`config.mk`:
```
export PLATFORM = ihp-sg13g2
export DESIGN_NAME = banner_ctrl
export DESIGN_NICKNAME = d
export VERILOG_FILES = /design/src/rtl/banner_pkg.sv /design/src/rtl/banner_window.sv /design/src/rtl/banner_ctrl.sv
export SDC_FILE = /design/constraint.sdc
export NUM_CORES = 1
export LEC_CHECK = 0
export ABC_AREA = 1
export BUFFER_PORTS_ARGS = -buffer_cell sg13g2_buf_4
export CORE_MARGIN = 22
export CORE_UTILIZATION = 50
export DETAILED_ROUTE_END_ITERATION = 8
export HOLD_SLACK_MARGIN = 0.15
export PLACE_DENSITY_LB_ADDON = 0.05
export SETUP_SLACK_MARGIN = 0.5
export SLEW_MARGIN = 20
export SYNTH_ARGS = -nofsm -noshare
export SYNTH_HDL_FRONTEND = slang
export SYNTH_SLANG_ARGS = --single-unit
export TNS_END_PERCENT = 30
```
`constraint.sdc`:
```
create_clock -name Clk -period 4.8 [get_ports Clk]
set_input_delay 0.96 -clock Clk [delete_from_list [all_inputs] [get_ports Clk]]
set_output_delay 0.96 -clock Clk [all_outputs]
set_load 0.05 [all_outputs]
```
`src/rtl/banner_pkg.sv`:
```
`default_nettype none
// ============================================================================
// Module      : banner_pkg
// Description : Shared types and geometry for the banner sequencer.
//               state_t     - game lifecycle states
//               banner_id_t - banner identifiers for the colour mapper
//               Banner widths/heights, screen centre and pixel scale.
// Config      : BANNER_SCALE2_EN - when defined every ROM pixel is drawn
//               2x2 (SCALE = 2); otherwise 1x.
// Revision    : 1.0 - initial release
// ============================================================================
package banner_pkg;

  typedef enum logic [2:0] {
    TITLE     = 3'd0,
    PLAY      = 3'd1,
    BOSS_SHOW = 3'd2,
    GAMEOVER  = 3'd3,
    WIN       = 3'd4
  } state_t;

  typedef enum logic [2:0] {
    ID_NONE     = 3'd0,
    ID_GALAGA   = 3'd1,
    ID_PRESS    = 3'd2,
    ID_BOSS     = 3'd3,
    ID_GAMEOVER = 3'd4,
    ID_WIN      = 3'd5
  } banner_id_t;

  localparam int SCREEN_CX  = 320;

  localparam int GALAGA_W   = 96;
  localparam int GAMEOVER_W = 128;
  localparam int WIN_W      = 112;
  localparam int BOSS_W     = 64;
  localparam int MAIN_H     = 16;

  localparam int PRESS_W    = 55;
  localparam int PRESS_H    = 5;

`ifdef BANNER_SCALE2_EN
  localparam int SCALE = 2;
`else
  localparam int SCALE = 1;
`endif

endpackage
`default_nettype wire

```
`src/rtl/banner_window.sv`:
```
`default_nettype none
// ============================================================================
// Module      : banner_window
// Description : Hit test of the draw coordinate against one banner window
//               and the ROM row/column of the pixel inside it.
// Ports       : draw_x, draw_y - current pixel (10 bit)
//               ox, oy         - window origin (11 bit)
//               w, h           - window size on screen (already scaled)
//               hit            - pixel lies inside the window
//               row, col       - ROM row / column of the pixel
// Config      : BANNER_SCALE2_EN - row/col are the screen offsets halved.
// Revision    : 1.0 - initial release
// ============================================================================
module banner_window #(
  parameter int ROW_BITS = 4,
  parameter int COL_BITS = 7
) (
  input  logic [9:0]          draw_x,
  input  logic [9:0]          draw_y,
  input  logic [10:0]         ox,
  input  logic [10:0]         oy,
  input  logic [10:0]         w,
  input  logic [10:0]         h,
  output logic                hit,
  output logic [ROW_BITS-1:0] row,
  output logic [COL_BITS-1:0] col
);

  // 11-bit signed offsets: coordinates left of / above the origin go negative
  logic signed [10:0] dx;
  logic signed [10:0] dy;

  assign dx = $signed({1'b0, draw_x} - ox);
  assign dy = $signed({1'b0, draw_y} - oy);

  assign hit = (dx >= 11'sd0) && (dx < $signed(w)) &&
               (dy >= 11'sd0) && (dy < $signed(h));

`ifdef BANNER_SCALE2_EN
  assign row = dy[ROW_BITS:1];
  assign col = dx[COL_BITS:1];
`else
  assign row = dy[ROW_BITS-1:0];
  assign col = dx[COL_BITS-1:0];
`endif

endmodule
`default_nettype wire

```
`src/rtl/banner_ctrl.sv`:
```
`default_nettype none
// ============================================================================
// Module      : banner_ctrl
// Description : Sequences the GALAGA / PRESS ENTER / BOSS / GAME OVER /
//               YOU WIN banners over the game lifecycle, addresses the
//               banner ROMs from the draw coordinates and produces a
//               registered per-pixel lit flag and banner id.
// Ports       : Clk, Reset (sync, active high)
//               frame_tick, enter_key, boss_level, player_dead, all_cleared
//               DrawX, DrawY           - current pixel
//               main_addr, press_addr  - ROM row addresses (combinational)
//               *_data                 - ROM rows
//               pixel_on, pixel_id     - registered pixel result
//               game_active, state_out - status
// Config      : BANNER_SCALE2_EN - draw every ROM pixel 2x2.
// Revision    : 1.0 - initial release
// ============================================================================
module banner_ctrl
  import banner_pkg::*;
#(
  parameter int HOLD_FRAMES = 180,
  parameter int BLINK_LOG2  = 5,
  parameter int BANNER_Y    = 232,
  parameter int PRESS_Y     = 256
) (
  input  logic         Clk,
  input  logic         Reset,
  input  logic         frame_tick,
  input  logic         enter_key,
  input  logic         boss_level,
  input  logic         player_dead,
  input  logic         all_cleared,
  input  logic [9:0]   DrawX,
  input  logic [9:0]   DrawY,
  output logic [3:0]   main_addr,
  output logic [2:0]   press_addr,
  input  logic [95:0]  galaga_data,
  input  logic [127:0] gameover_data,
  input  logic [111:0] win_data,
  input  logic [63:0]  boss_data,
  input  logic [54:0]  press_data,
  output logic         pixel_on,
  output logic [2:0]   pixel_id,
  output logic         game_active,
  output logic [2:0]   state_out
);

  localparam logic [15:0] HOLD_INIT  = 16'(HOLD_FRAMES);
  localparam logic [10:0] MAIN_H_S   = 11'(MAIN_H * SCALE);
  localparam logic [10:0] PRESS_W_S  = 11'(PRESS_W * SCALE);
  localparam logic [10:0] PRESS_H_S  = 11'(PRESS_H * SCALE);
  localparam logic [10:0] PRESS_OX   = 11'(SCREEN_CX - (PRESS_W * SCALE) / 2);
  localparam logic [10:0] CX         = 11'(SCREEN_CX);

  state_t      state;
  logic [15:0] hold_cnt;
  logic [7:0]  blink_cnt;
  logic        enter_q;

  logic hold_done;
  logic blink_vis;
  logic enter_rise;

  assign hold_done  = (hold_cnt == 16'd0);
  assign blink_vis  = ~blink_cnt[BLINK_LOG2];
  // Edge-triggered ENTER so a key held across a state change never retriggers
  assign enter_rise = enter_key & ~enter_q;

  // --------------------------------------------------------------------------
  // Lifecycle FSM with hold and blink counters
  // --------------------------------------------------------------------------
  always_ff @(posedge Clk) begin
    if (Reset) begin
      state     <= TITLE;
      hold_cnt  <= 16'd0;
      blink_cnt <= 8'd0;
      enter_q   <= 1'b0;
    end else begin
      enter_q <= enter_key;
      if (frame_tick)
        blink_cnt <= blink_cnt + 8'd1;
      if (frame_tick && !hold_done)
        hold_cnt <= hold_cnt - 16'd1;

      // Loads below are written after the decrement so they take precedence
      case (state)
        TITLE: begin
          if (enter_rise)
            state <= PLAY;
        end
        PLAY: begin
          if (player_dead) begin
            state    <= GAMEOVER;
            hold_cnt <= HOLD_INIT;
          end else if (all_cleared) begin
            state    <= WIN;
            hold_cnt <= HOLD_INIT;
          end else if (boss_level) begin
            state    <= BOSS_SHOW;
            hold_cnt <= HOLD_INIT;
          end
        end
        BOSS_SHOW: begin
          if (player_dead) begin
            state    <= GAMEOVER;
            hold_cnt <= HOLD_INIT;
          end else if (all_cleared) begin
            state    <= WIN;
            hold_cnt <= HOLD_INIT;
          end else if (hold_done) begin
            state <= PLAY;
          end
        end
        GAMEOVER, WIN: begin
          if (enter_rise && hold_done)
            state <= TITLE;
        end
        default: state <= TITLE;
      endcase
    end
  end

  assign game_active = (state == PLAY) || (state == BOSS_SHOW);
  assign state_out   = state;

  // --------------------------------------------------------------------------
  // Banner selection and windows
  // --------------------------------------------------------------------------
  banner_id_t  main_id;
  logic [10:0] main_w_s;
  logic [10:0] main_ox;
  logic        main_hit;
  logic [3:0]  main_row;
  logic [6:0]  main_col;
  logic        main_bit;

  logic        press_hit;
  logic [2:0]  press_row;
  logic [5:0]  press_col;
  logic        press_vis;

  logic [6:0]  gal_idx;
  logic [6:0]  go_idx;
  logic [6:0]  win_idx;
  logic [5:0]  boss_idx;
  logic [5:0]  press_idx;

  // Column 0 is the leftmost pixel, stored in the MSB of each ROM row
  assign gal_idx   = 7'(GALAGA_W - 1)   - main_col;
  assign go_idx    = 7'(GAMEOVER_W - 1) - main_col;
  assign win_idx   = 7'(WIN_W - 1)      - main_col;
  assign boss_idx  = 6'(BOSS_W - 1)     - main_col[5:0];
  assign press_idx = 6'(PRESS_W - 1)    - press_col;

  always_comb begin
    main_id  = ID_NONE;
    main_w_s = 11'd0;
    main_bit = 1'b0;
    case (state)
      TITLE: begin
        main_id  = ID_GALAGA;
        main_w_s = 11'(GALAGA_W * SCALE);
        main_bit = galaga_data[gal_idx];
      end
      BOSS_SHOW: begin
        main_id  = ID_BOSS;
        main_w_s = 11'(BOSS_W * SCALE);
        main_bit = boss_data[boss_idx];
      end
      GAMEOVER: begin
        main_id  = ID_GAMEOVER;
        main_w_s = 11'(GAMEOVER_W * SCALE);
        main_bit = gameover_data[go_idx];
      end
      WIN: begin
        main_id  = ID_WIN;
        main_w_s = 11'(WIN_W * SCALE);
        main_bit = win_data[win_idx];
      end
      default: ;
    endcase
  end

  // Centre the main banner horizontally
  assign main_ox = CX - (main_w_s >> 1);

  // PRESS ENTER blinks on TITLE, and on GAMEOVER/WIN only once the hold ends
  assign press_vis = blink_vis &&
                     ((state == TITLE) ||
                      (((state == GAMEOVER) || (state == WIN)) && hold_done));

  banner_window #(
    .ROW_BITS (4),
    .COL_BITS (7)
  ) u_main_win (
    .draw_x (DrawX),
    .draw_y (DrawY),
    .ox     (main_ox),
    .oy     (11'(BANNER_Y)),
    .w      (main_w_s),
    .h      (MAIN_H_S),
    .hit    (main_hit),
    .row    (main_row),
    .col    (main_col)
  );

  banner_window #(
    .ROW_BITS (3),
    .COL_BITS (6)
  ) u_press_win (
    .draw_x (DrawX),
    .draw_y (DrawY),
    .ox     (PRESS_OX),
    .oy     (11'(PRESS_Y)),
    .w      (PRESS_W_S),
    .h      (PRESS_H_S),
    .hit    (press_hit),
    .row    (press_row),
    .col    (press_col)
  );

  assign main_addr  = main_row;
  assign press_addr = press_row;

  // --------------------------------------------------------------------------
  // Registered pixel result; main banner wins where windows overlap
  // --------------------------------------------------------------------------
  always_ff @(posedge Clk) begin
    if (Reset) begin
      pixel_on <= 1'b0;
      pixel_id <= ID_NONE;
    end else if ((main_id != ID_NONE) && main_hit) begin
      pixel_on <= main_bit;
      pixel_id <= main_id;
    end else if (press_vis && press_hit) begin
      pixel_on <= press_data[press_idx];
      pixel_id <= ID_PRESS;
    end else begin
      pixel_on <= 1'b0;
      pixel_id <= ID_NONE;
    end
  end

endmodule
`default_nettype wire

```
==> summary.txt, run 1 <==
Status
  • Outcome: completed

Critical path
  • Critical path fanouts, max: 8
  • Required time of the critical path: 4.85 ns
  • Last element of the critical path: pixel_on
  • Critical path launch point type: input port
  • Worst reg2reg path startpoint: state_out[1]
  • Crit path DAT: 3.08 ns
  • Reg2Reg Depth: 11
  • Worst-case register-to-register setup slack: 2.70 ns
  • CP Capture Type: register
  • Critical setup path kind: in -> reg
  • Launching element of the worst setup path: DrawX[1]
  • Reg-to-reg endpoint: pixel_id[1]

Timing
  • Time the worst path needs with I/O delays and setup: 3.03 ns
  • Final total negative setup slack: 0 ns
  • Ratio of final minimum period to clock period: 0.632
  • Headroom to the max-slew limit: 0.853
  • Minimum setup slack in the final design: between 1.5 and 2 ns
  • Slew of the pin with the lowest slew margin: 0.368 ns
  • Fin. Hold Viols: 0
  • Pins Over Slew Limit: 0
  • Setup repair after global routing missed its margin: no
  • Final count of negative-setup-slack endpoints: 0
  • Setup clock skew after layout: 0.00336 ns
  • Achievable Freq: about 330 MHz
  • Pins over their fanout limit: 0

Job
  • Max_cap viols: 0

Clock tree
  • Clock tree from TritonCTS: done
  • Number of H-tree levels: 3
  • Clock slew seen by the registers of the worst setup and hold paths: about 0.030 ns
  • TritonCTS sink count: 30
  • Number of buffers created by CTS: 9
  • Hold-fix buffers, CTS: 0
  • PostCTS Resize Cnt: 0
  • Number of buffers on the longest clock path: 2
  • Clock root buffer: buf_8
  • Setup bufs post-CTS: 0
  • Source-to-sink clock delay at the later pin of the worst-skew pair: 0.17 ns

Place
  • Total instance count after detailed placement: 1,750
  • Total of buffers placed on input and output ports: 496
  • Pre-CTS WS: ~1.7 ns
  • Final estimated routing congestion in global placement: 0.701
  • Placed standard-cell area: roughly 19,000 um^2
  • DPL Wire Length: 50,900 um

Floorplan
  • Horizontal die dimension: 195 um
  • Number of placement rows: 39
  • DIE HEIGHT: 195 um
  • Placeable core region: ~22,000 um^2
  • # Taps: 0
  • IO Count: 497
  • Die area: 38,100 um^2
  • Starting Density: 0.513

GRT
  • Number of antenna violations at the first check in global routing: 0
  • Wire length of the first global-routing pass: ~80,000 um
  • Vias in the first global route: just over 10,000
  • Total congestion overflow after global routing: 0
  • Pin count of the biggest net entering global routing: 9
  • Total routing resource utilization after global routing: 0.192

Synthesis
  • Post-synthesis area per instance: 9.46 um^2
  • Number of standard cells after synthesis: 1,210
  • Flops & latches, synth: 30
  • Post-synth design cell area: about 11,000 um^2
  • Sequential-to-total area share from yosys stat: 0.128
  • Unique cell type count in the Yosys netlist: 32
  • YS warnings: 1

Pwr
  • Gate power share: 0.606
  • Share of total power consumed by net switching: 0.389
  • Leakage power summed over all cells: 384 nW
  • Cell area power density: 87.0 nW/um^2
  • Power share of the clock group: 0.127
  • Power share of the sequential group: 0.267
  • Net load switching power: 0.643 mW
  • Cell internal power dissipation: 1.01 mW
  • Worst ir drop on vdd: 8.08 mV

Route
  • Vias after detailed routing: 10,700
  • Post-Route WL: 56,700 um
  • Via density: approximately 6.1
  • Remaining routing DRC violations: 0
  • Number of design-rule violations left by the first detailed-router iteration: ~970
  • Per-cell routed wire length: 32.2 um
  • First drt pass iteration count: 5
  • Number of nets still failing antenna checks after routing: 0

Cells and area
  • Share of final-layout standard cells stronger than drive strength 1: 0.295
  • Post-layout net count: approximately 2,200
  • Final design area excluding fillers: 19,000 um^2
  • Final cell count without fillers: around 1,800
  • Signed area change from the synthesized netlist to the final layout: 66.3%
  • Antenna diode count: 0

Hold path
  • Worst hold path class: reg -> reg
## per-stage QoR
step | util | power (mW) | hold slack (ns)
after floorplan | - | 1.03 | 0.258
after global placement | 0.844 | 1.39 | 0.276
after detailed placement | 0.844 | 1.42 | 0.278
after CTS | 0.854 | 1.64 | 0.285
after global routing | 0.854 | 1.75 | 0.316
final | 0.854 | 1.66 | 0.281
## layout by cell type (no fill, tap or decap), drive strengths merged
| cell | instances |
|---|---|
| a221oi | 2 |
| xor2 | 3 |
| inv | 111 |
| nand2b | 132 |
| and3 | 2 |
| nand4 | 19 |
| dfrbpq | 30 |
| nand2 | 228 |
| and2 | 4 |
| nand3b | 5 |
| o21ai | 68 |
| nand3 | 164 |
| a21o | 5 |
| buf | 613 |
| xnor2 | 12 |
| nor2b | 45 |
| mux2 | 1 |
| tiehi | 30 |
| or2 | 3 |
| nor4 | 2 |
| a21oi | 82 |
| a22oi | 38 |
| nor2 | 115 |
| nor3 | 47 |
## flip-flops by register name, summed over array words and instances (netlist names)
name       flops
pixel_id       3
state_out      3
blink_cnt      6
hold_cnt      16
pixel_on       1
enter_q        1
## Yosys cell counts
library cell,instances,share of area
nand2_1,224,0.14
nand3_1,164,0.13
nand2b_1,132,0.10
inv_1,108,0.051
nor2_1,108,0.069
a21oi_1,81,0.064
o21ai_1,68,0.054
nor3_1,46,0.036
buf_1,45,0.029
nor2b_1,45,0.036
a22oi_1,38,0.036
buf_2,38,0.030
dfrbpq_1,30,0.13
nand4_1,19,0.018
xnor2_1,12,0.015
buf_4,9,0.011
nor2_2,7,0.0067
a21o_1,5,0.0056
nand3b_1,5,0.0056
and2_1,4,0.0032
nand2_2,4,0.0038
or2_1,3,0.0024
xor2_1,3,0.0038
a221oi_1,2,0.0025
and3_1,2,0.0022
nor4_1,2,0.0019
a21oi_2,1,0.0013
buf_8,1,0.0021
inv_2,1,0.00063
mux2_1,1,0.0016
nor3_2,1,0.0014
tiehi,1,0.00063
## worst max-delay path: stages
cell and delay [ns]:
buf_4 0.08, buf_1 0.16, inv_2 0.11, nand2_1 0.16
nor2_1 0.24, buf_1 0.19, buf_1 0.22, buf_1 0.22
nand2_1 0.10, nand2_1 0.05, nor2_1 0.04, nand3_1 0.05
nand3_1 0.09, nand3_1 0.06, nand2_1 0.07, nand2_1 0.05
nand2_1 0.06, nand2_2 0.04, nor2_2 0.03, nand2_1 0.04
nand2_1 0.05, nand2_1 0.03
## final cells by class
cell class / count / area (um^2)
Tie cell: 30 / 218
Fill cell: 953 / 3260
Inverter: 109 / 595
Multi-Input combinational cell: 977 / 8550
Sequential cell: 30 / 1470
Clock inverter: 2 / 10.9
Timing Repair Buffer: 604 / 7980
Clock buffer: 9 / 212
## power groups by stage
stage	clock network (mW)	registers [mW]	logic, mW
2_1_floorplan	0	0.449	0.581
3_3_place_gp	0	0.442	0.948
3_5_place_dp	0	0.444	0.975
4_1_cts	0.213	0.442	0.982
5_1_grt	0.224	0.447	1.08
6_report	0.210	0.442	1.00
## metal layers
| metal | vias up | routed length [um] | GRT usage |
|---|---|---|---|
| Metal1 | 5047 | - | - |
| Metal2 | 4916 | 24500 | 0.449 |
| Metal3 | 702 | 26100 | 0.312 |
| Metal4 | 20 | 5900 | 0.0256 |
| Metal5 | - | 197 | 0 |
## worst min-delay path by stage
stage | to | cells after the start | startpoint
after detailed placement | hold_cnt[15] | 2 | hold_cnt[15]
after floorplan | hold_cnt[15] | 2 | hold_cnt[15]
after CTS | hold_cnt[15] | 2 | hold_cnt[15]
after global routing | hold_cnt[15] | 2 | hold_cnt[15]
final | hold_cnt[15] | 2 | hold_cnt[15]
after global placement | hold_cnt[15] | 2 | hold_cnt[15]
## cell families (layout without fill, tap and decap cells)
| group | Yosys count | in the layout | synth area share |
|---|---|---|---|
| xor+xnor | 15 | 15 | 0.0190 |
| compound gates | 195 | 195 | 0.164 |
| other cells | 1 | 30 | 0.000634 |
| mux | 1 | 1 | 0.00159 |
| flops | 30 | 30 | 0.128 |
| buf+inv | 202 | 724 | 0.124 |
| simple gates | 766 | 766 | 0.563 |
Power figures use the tool's default switching activity.
==> run 2, diff against run 1 <==
ABC_AREA = 0   (was 1)
CORE_UTILIZATION = 44   (was 50)
clock period = 3.2 ns   (was 4.8 ns; I/O delays follow)
==> run 2 against run 1 <==
Effect of this change: die area up 1.3%; combinational power up 17%; routed wire length down 13%; sequential share of layout area up 0.58 points; largest power group unchanged; synthesized area down 11%; sequential cell count unchanged; via count down 33%; utilization down 8.5 points; register-to-register slack worse by 1.7 ns.
==> summary.txt, run 2 <==
Cells and area
  • Most common cell after layout, fill and taps aside: buf_4 (unchanged)
  • Antenna diode count: 0 (unchanged)
  • Signed area change from the synthesized netlist to the final layout: 72.9% (was 66.3%)
  • Register with the highest flop count: hold_cnt (unchanged)
  • Regs by FF count: hold_cnt x16, blink_cnt x6 (unchanged)
  • Flip-flop count of the largest register, all copies and words added: 16 (unchanged)
  • Share of final-layout standard cells stronger than drive strength 1: 0.465 (was 0.295)
  • Final core area utilization: 0.769 (was 0.854)
  • Most frequent cells in the layout: 496 x buf_4, 115 x mux4_1, 66 x buf_1, 41 x nor2_1, 36 x a21oi_1 (was 496 x buf_4, 224 x nand2_1, 164 x nand3_1, 132 x nand2b_1, 110 x inv_1)
  • Post-layout net count: 1,597 (was 2,243)
  • Final design area excluding fillers: 17,700 um^2 (was 19,000 um^2)

Critical path
  • Cell Chain, Critical Path: buf_4 -> buf_2 -> buf_1 -> buf_1 -> mux4_1 -> mux4_1 -> nand2_1 -> nand4_1 -> nand4_1 -> nand3_1 (was buf_4 -> buf_1 -> inv_2 -> nand2_1 -> nor2_1 -> buf_1 -> buf_1 -> buf_1 -> nand2_1 -> nand2_1 -> nor2_1 -> nand3_1 -> nand3_1 -> nand3_1 -> nand2_1 -> nand2_1 -> nand2_1 -> nand2_2 -> nor2_2 -> nand2_1 -> nand2_1 -> nand2_1)
  • Buffer and inverter count on the worst path: 4 (was 6)
  • Category of cells accounting for the largest share of critical-path delay: buffers and inverters (was simple AND/OR/NAND/NOR gates)
  • Crit path DAT: 2.33 ns (was 3.08 ns)
  • Crit-path slowest cell: buf_1 (was nor2_1)
  • Critical path fanouts, max: 7 (was 8)
  • Critical setup path kind: in -> reg (unchanged)
  • Critical path launch point type: input port (unchanged)
  • Required time of the critical path: 3.24 ns (was 4.85 ns)
  • CP Capture Type: register (unchanged)
  • Longest individual stage delay on the worst path: 0.35 ns (was 0.24 ns)

Timing
  • Pins Over Slew Limit: 0 (unchanged)
  • Slew of the pin with the lowest slew margin: 0.390 ns (was 0.368 ns)
  • Time the worst path needs with I/O delays and setup: 2.29 ns
  • Headroom to the max-slew limit: 0.844 (was 0.853)
  • Setup clock skew after layout: 0.00222 ns (was 0.00336 ns)
  • Achievable Freq: 437 MHz
  • Setup repair after global routing missed its margin: no (unchanged)
  • Fin. Hold Viols: 0 (unchanged)
  • WHS: 0.280 ns (was 0.281 ns)
  • Final total negative setup slack: 0 ns (unchanged)
  • Ratio of final minimum period to clock period: 0.715
  • Pins over their fanout limit: 0 (unchanged)
  • Final count of negative-setup-slack endpoints: 0 (unchanged)

GRT
  • Vias in the first global route: 7,579 (was 10,200)
  • Metal2 usage in global routing: 0.394 (was 0.449)
  • Peak-usage layer in the global routing report: Metal2 (unchanged)
  • Total congestion overflow after global routing: 0 (unchanged)
  • Pin count of the biggest net entering global routing: 9 (unchanged)
  • Number of antenna violations at the first check in global routing: 0 (unchanged)
  • Global-route track usage on Metal4: 0.00933 (was 0.0256)
  • Wire length of the first global-routing pass: 67,800 um (was 80,500 um)
  • Total routing resource utilization after global routing: 0.167 (was 0.192)
  • Metal3 Resource Use GR: 0.277 (was 0.312)

Status
  • Outcome: completed (unchanged)

Synthesis
  • Library cell occupying the most area in the post-synthesis netlist: mux4_1 (was nand2_1)
  • Ys flop type: dfrbpq_1 (unchanged)
  • Post-synthesis area per instance: 18.0 um^2 (was 9.46 um^2)
  • List of most frequent post-synthesis cells: 115 x mux4_1, 41 x nor2_1, 36 x a21oi_1 (was 224 x nand2_1, 164 x nand3_1, 132 x nand2b_1)
  • Unique cell type count in the Yosys netlist: 36 (was 32)
  • Flops & latches, synth: 30 (unchanged)
  • Number of standard cells after synthesis: 570 (was 1,210)
  • Sequential-to-total area share from yosys stat: 0.144 (was 0.128)
  • Area share of the largest cell type after synthesis: 0.428 (was 0.142)
  • Post-synth design cell area: 10,200 um^2 (was 11,400 um^2)
  • YS warnings: 1 (unchanged)
  • Most frequent cell after synthesis: mux4_1 (was nand2_1)
  • Cell types occupying the most area after synthesis: mux4_1 43%, dfrbpq_1 14%, mux2_1 4.4%, a21oi_1 3.2%, o21ai_1 2.9% (was nand2_1 14%, nand3_1 13%, dfrbpq_1 13%, nand2b_1 10%, nor2_1 6.9%)

Clock tree
  • Source-to-sink clock delay at the later pin of the worst-skew pair: 0.17 ns (about the same)
  • TritonCTS sink count: 30 (unchanged)
  • PostCTS Resize Cnt: 0 (unchanged)
  • Number of buffers on the longest clock path: 2 (unchanged)
  • Number of H-tree levels: 3 (unchanged)
  • Clock tree from TritonCTS: done (unchanged)
  • Hold-fix buffers, CTS: 0 (unchanged)
  • Number of buffers created by CTS: 9 (unchanged)
  • Clock slew seen by the registers of the worst setup and hold paths: 0.02 ns (was 0.03 ns)
  • Clock root buffer: buf_8 (unchanged)
  • Setup bufs post-CTS: 0 (unchanged)

Floorplan
  • Placeable core region: 23,000 um^2 (was 22,300 um^2)
  • Starting Density: 0.445 (was 0.513)
  • Die area: 38,600 um^2 (was 38,100 um^2)
  • Horizontal die dimension: 197 um (was 195 um)
  • Number of placement rows: 40 (was 39)
  • # Taps: 0 (unchanged)
  • IO Count: 497 (unchanged)
  • DIE HEIGHT: 197 um (was 195 um)

Place
  • Final estimated routing congestion in global placement: 0.725 (was 0.701)
  • Placed standard-cell area: 17,500 um^2 (was 18,800 um^2)
  • Total of buffers placed on input and output ports: 496 (unchanged)
  • DPL Wire Length: 45,600 um (was 50,900 um)

Pwr
  • Leakage power summed over all cells: 500 nW (was 384 nW)
  • Worst ir drop on vdd: 1.90 mV (was 8.08 mV)
  • Cell area power density: 121 nW/um^2 (was 87.0 nW/um^2)

Route
  • Via density: 6.42 (was 6.07)
  • First drt pass iteration count: 5 (unchanged)
  • Remaining routing DRC violations: 0 (unchanged)
  • Number of nets still failing antenna checks after routing: 0 (unchanged)
  • Number of design-rule violations left by the first detailed-router iteration: 434 (was 969)
  • Per-cell routed wire length: 44.5 um (was 32.2 um)
  • Vias after detailed routing: 7,160 (was 10,700)
  • Post-Route WL: 49,600 um (was 56,700 um)

Job
  • Max_cap viols: 0 (unchanged)

Hold path
  • Worst hold path class: reg -> reg (unchanged)
==> run 2: changes by cell type in the layout (fill, tap and decap cells not counted), moves of 22 or more <==
cell,change
o21ai_1,-35
buf_1,-42
a22oi_1,-22
nand3_1,-142
nor3_1,-33
mux2_1,+24
inv_1,-88
nand2_1,-196
nor2b_1,-33
a21oi_1,-45
nor2_1,-67
nand2b_1,-112
mux4_1,+115
==> run 2: power breakdown <==
group | switching, mW | internal [mW]
sequential | 0.0448 | 0.610
combinational | 0.493 | 0.677
clock | 0.104 | 0.207
==> run 2: final timing paths <==
| kind | end | cells after the start | from | slack, ns |
|---|---|---|---|---|
| setup / recovery | pixel_on | 10 | DrawX[0] | 0.91 |
| setup reg to reg | pixel_on | 11 | state_out[1] | 0.98 |
| hold reg to reg | hold_cnt[15] | 2 | hold_cnt[15] | 0.28 |
| hold / removal | hold_cnt[15] | 2 | hold_cnt[15] | 0.28 |
==> run 2: worst register-to-register path: stages, from the launching register on <==
cell and delay, ns:
dfrbpq_1 0.21, buf_1 0.14, nor2_2 0.17, nand3_1 0.32
nand2_2 0.18, buf_1 0.27, mux4_1 0.30, a221oi_1 0.15
or3_1 0.12, o21ai_1 0.05, o21ai_1 0.10, nand3_1 0.07
==> run 2: cell families (layout without fill, tap and decap cells) <==
family	count (synthesis)	count (layout)	share of synthesized area
multiplexers	140	140	0.472
AO/OA/AOI/OAI	102	102	0.101
AND/OR/NAND/NOR	193	193	0.173
flip-flops	30	30	0.144
buffers and inverters	82	598	0.0782
XOR/XNOR	22	22	0.0312
other	1	30	0.000709
==> run 2: per-layer routing <==
metal   wire (um)  vias up  part of all wire
Metal5         77        -            0.0016
Metal4       2180       12             0.044
Metal3      23000      257              0.46
Metal2      24400     3448              0.49
Metal1          -     3443                 -
==> run 2: per-stage QoR <==
step	setup slack, ns	power [mW]	instances
after global placement	0.821	1.79	1104
after global routing	0.788	2.24	1115
final	0.913	2.14	1115
after floorplan	1.13	1.35	599
after CTS	0.917	2.13	1115
after detailed placement	0.752	1.81	1104
==> run 2: cell type report <==
type / count / area (um^2)
tie cells: 30 / 218
flip-flops and latches: 30 / 1470
repair buffers: 566 / 7710
inverters: 21 / 116
clock buffers: 9 / 212
multi-input cells: 457 / 7960
fillers: 1052 / 5310
clock inverters: 2 / 10.9
==> run 3, diff against run 2 <==
ABC_AREA = 1   (was 0)
CORE_UTILIZATION = 42   (was 44)
clock period = 1.91 ns   (was 3.2 ns; I/O delays follow)
==> run 3 against run 2 <==
Effect of this change: via count up 52%; total power up 120%; cell count increased by 68%; non-clock buffer count increased by 146; register-to-register slack got worse by 0.78 ns; hold slack gained 0.0052 ns; clock power increased by 81%; final area up 19%; utilization increased by 2.1 points; critical path type is now reg -> reg.
==> summary.txt, run 3 (same netlist as run 1, synthesis figures left out) <==
Cells and area
  • Final cell count without fillers: 1,873 (was 1,115)
  • Final core area utilization: 0.790 (was 0.769)
  • Antenna diode count: 0 (unchanged)
  • Most frequent cells in the layout: 509 x buf_4, 201 x nand2_1, 164 x nand3_1, 132 x nand2b_1, 121 x buf_1 (was 496 x buf_4, 115 x mux4_1, 66 x buf_1, 41 x nor2_1, 36 x a21oi_1)
  • Flip-flop count of the largest register, all copies and words added: 16 (unchanged)
  • Share of final-layout standard cells stronger than drive strength 1: 0.364 (was 0.465)
  • Signed area change from the synthesized netlist to the final layout: 84.8% (was 72.9%)
  • Regs by FF count: hold_cnt x16, blink_cnt x6 (unchanged)
  • Register with the highest flop count: hold_cnt (unchanged)
  • Most common cell after layout, fill and taps aside: buf_4 (unchanged)
  • Final design area excluding fillers: 21,200 um^2 (was 17,700 um^2)
  • Filler cell count: 1,247 (was 1,052)
  • Post-layout net count: 2,351 (was 1,597)

GRT
  • Total routing resource utilization after global routing: 0.175 (was 0.167)
  • Global-route track usage on Metal4: 0.0200 (was 0.00933)
  • Metal2 usage in global routing: 0.411 (was 0.394)
  • Peak-usage layer in the global routing report: Metal2 (unchanged)
  • Number of antenna violations at the first check in global routing: 0 (unchanged)
  • Pin count of the biggest net entering global routing: 9 (unchanged)
  • Metal3 Resource Use GR: 0.280 (was 0.277)
  • Total congestion overflow after global routing: 0 (unchanged)
  • Wire length of the first global-routing pass: 84,200 um (was 67,800 um)
  • Vias in the first global route: 10,600 (was 7,579)

Timing
  • Pins over their fanout limit: 0 (unchanged)
  • Setup clock skew after layout: 0.00327 ns (was 0.00222 ns)
  • Final total negative setup slack: 0 ns (unchanged)
  • Minimum setup slack in the final design: 0.198 ns (was 0.913 ns)
  • Achievable Freq: 584 MHz
  • Pins Over Slew Limit: 0 (unchanged)
  • Slew of the pin with the lowest slew margin: 0.282 ns (was 0.390 ns)
  • Fin. Hold Viols: 0 (unchanged)
  • Headroom to the max-slew limit: 0.888 (was 0.844)
  • WHS: 0.285 ns (was 0.280 ns)
  • Ratio of final minimum period to clock period: 0.896
  • Final count of negative-setup-slack endpoints: 0 (unchanged)
  • Setup repair after global routing missed its margin: yes (was no)
  • Time the worst path needs with I/O delays and setup: 1.71 ns

Critical path
  • Crit path DAT: 1.76 ns (was 2.33 ns)
  • Longest individual stage delay on the worst path: 0.20 ns (was 0.35 ns)
  • CP Capture Type: register (unchanged)
  • Most numerous cell on the critical path: nand2_2
  • Crit-path slowest cell: dfrbpq_2 (was buf_1)
  • Required time of the critical path: 1.96 ns (was 3.24 ns)
  • Cell Chain, Critical Path: buf_1 -> nand3_1 -> xnor2_1 -> xnor2_1 -> buf_1 -> xnor2_1 -> buf_2 -> nand2_2 -> nor2_2 -> nor2b_1 -> nand2_1 -> nand2_2 -> nor2_2 -> nand2_2 -> nand2_2 -> nand2_2 (was buf_4 -> buf_2 -> buf_1 -> buf_1 -> mux4_1 -> mux4_1 -> nand2_1 -> nand4_1 -> nand4_1 -> nand3_1)
  • Reg2Reg Depth: 16 (was 11)
  • Critical path launch point type: register (was input port)
  • Critical path fanouts, max: 3 (was 7)
  • Critical setup path kind: reg -> reg (was in -> reg)

Clock tree
  • Source-to-sink clock delay at the later pin of the worst-skew pair: 0.17 ns (about the same)
  • Number of H-tree levels: 3 (unchanged)
  • Clock slew seen by the registers of the worst setup and hold paths: 0.03 ns (was 0.02 ns)
  • TritonCTS sink count: 30 (unchanged)
  • Clock tree from TritonCTS: done (unchanged)
  • Clock root buffer: buf_8 (unchanged)
  • Number of buffers created by CTS: 9 (unchanged)
  • Hold-fix buffers, CTS: 0 (unchanged)
  • Number of buffers on the longest clock path: 2 (unchanged)

Route
  • Number of design-rule violations left by the first detailed-router iteration: 908 (was 434)
  • Number of nets still failing antenna checks after routing: 0 (unchanged)
  • Vias after detailed routing: 10,900 (was 7,160)
  • Remaining routing DRC violations: 0 (unchanged)
  • Post-Route WL: 59,600 um (was 49,600 um)
  • Via density: 5.81 (was 6.42)
  • Per-cell routed wire length: 31.8 um (was 44.5 um)
  • First drt pass iteration count: 5 (unchanged)

Pwr
  • Total power after layout: 4.75 mW (was 2.14 mW)
  • Leakage power summed over all cells: 559 nW (was 500 nW)
  • Worst ir drop on vdd: 9.15 mV (was 1.90 mV)
  • Cell area power density: 225 nW/um^2 (was 121 nW/um^2)

Floorplan
  • DIE HEIGHT: 209 um (was 197 um)
  • Die area: 43,700 um^2 (was 38,600 um^2)
  • Placeable core region: 26,800 um^2 (was 23,000 um^2)
  • Starting Density: 0.428 (was 0.445)
  • IO Count: 497 (unchanged)
  • # Taps: 0 (unchanged)
  • Horizontal die dimension: 209 um (was 197 um)
  • Number of placement rows: 43 (was 40)

Place
  • Total of buffers placed on input and output ports: 496 (unchanged)
  • Placed standard-cell area: 19,500 um^2 (was 17,500 um^2)
  • Final estimated routing congestion in global placement: 0.709 (was 0.725)
  • Total instance count after detailed placement: 1,797 (was 1,104)
  • DPL Wire Length: 52,200 um (was 45,600 um)
  • Pre-CTS WS: -0.0153 ns (was 0.752 ns)

Hold path
  • Depth of the worst hold-timing path: 2 (unchanged)
  • Worst hold path class: reg -> reg (unchanged)

Job
  • Max_cap viols: 0 (unchanged)

Status
  • Outcome: completed (unchanged)
run 3: cell count changes in the layout (fill, tap and decap cells not counted), moves of 39 or more:
cell,before,now
nand2_1,28,201
nand3_1,22,164
mux4_1,115,0
nand2b_1,20,132
inv_1,22,104
nor2_1,41,97
buf_1,66,121
a21oi_1,36,78
buf_2,4,43
run 3: critical path: cells and delay by family (launching register included):
kind	cells	cell delay, ns
xor gates and xnor gates	3	0.42
buffers and inverters	3	0.33
DFF	1	0.20
and+or+nand+nor	10	0.62
run 3: cell type report:
cell class              count  area [um^2]  area share
multi-input cells         977         8810       0.416
inverters                 109          628      0.0297
repair buffers            712         9770       0.462
clock buffers              13          241      0.0114
tie cells                  30          218      0.0103
flip-flops and latches     30         1480      0.0697
clock inverters             2         10.9    0.000515
run 3: where the power goes:
group / total, mW / internal, mW / switching (mW)
logic: 3.07 / 1.50 / 1.57
registers: 1.12 / 1.05 / 0.0706
clock network: 0.564 / 0.371 / 0.192
run 3: per-layer routing:
layer,vias to the layer above,routed length (um)
Metal3,534,27200
Metal2,5060,27200
Metal1,5272,-
Metal5,-,317
Metal4,14,4870
run 3: worst paths after layout:
check          startpoint           end  slack, ns
max          state_out[0]      pixel_on       0.20
min          hold_cnt[15]  hold_cnt[15]       0.29
max reg2reg  state_out[0]      pixel_on       0.20
min reg2reg  hold_cnt[15]  hold_cnt[15]       0.29
run 3: timing repair:
action | in CTS | in global routing
endpoints found under the setup margin | 16 | 21
resized for setup | 126 | 30
pin swaps | 54 | 29
setup buffers | 40 | 21
cloned | 0 | 0
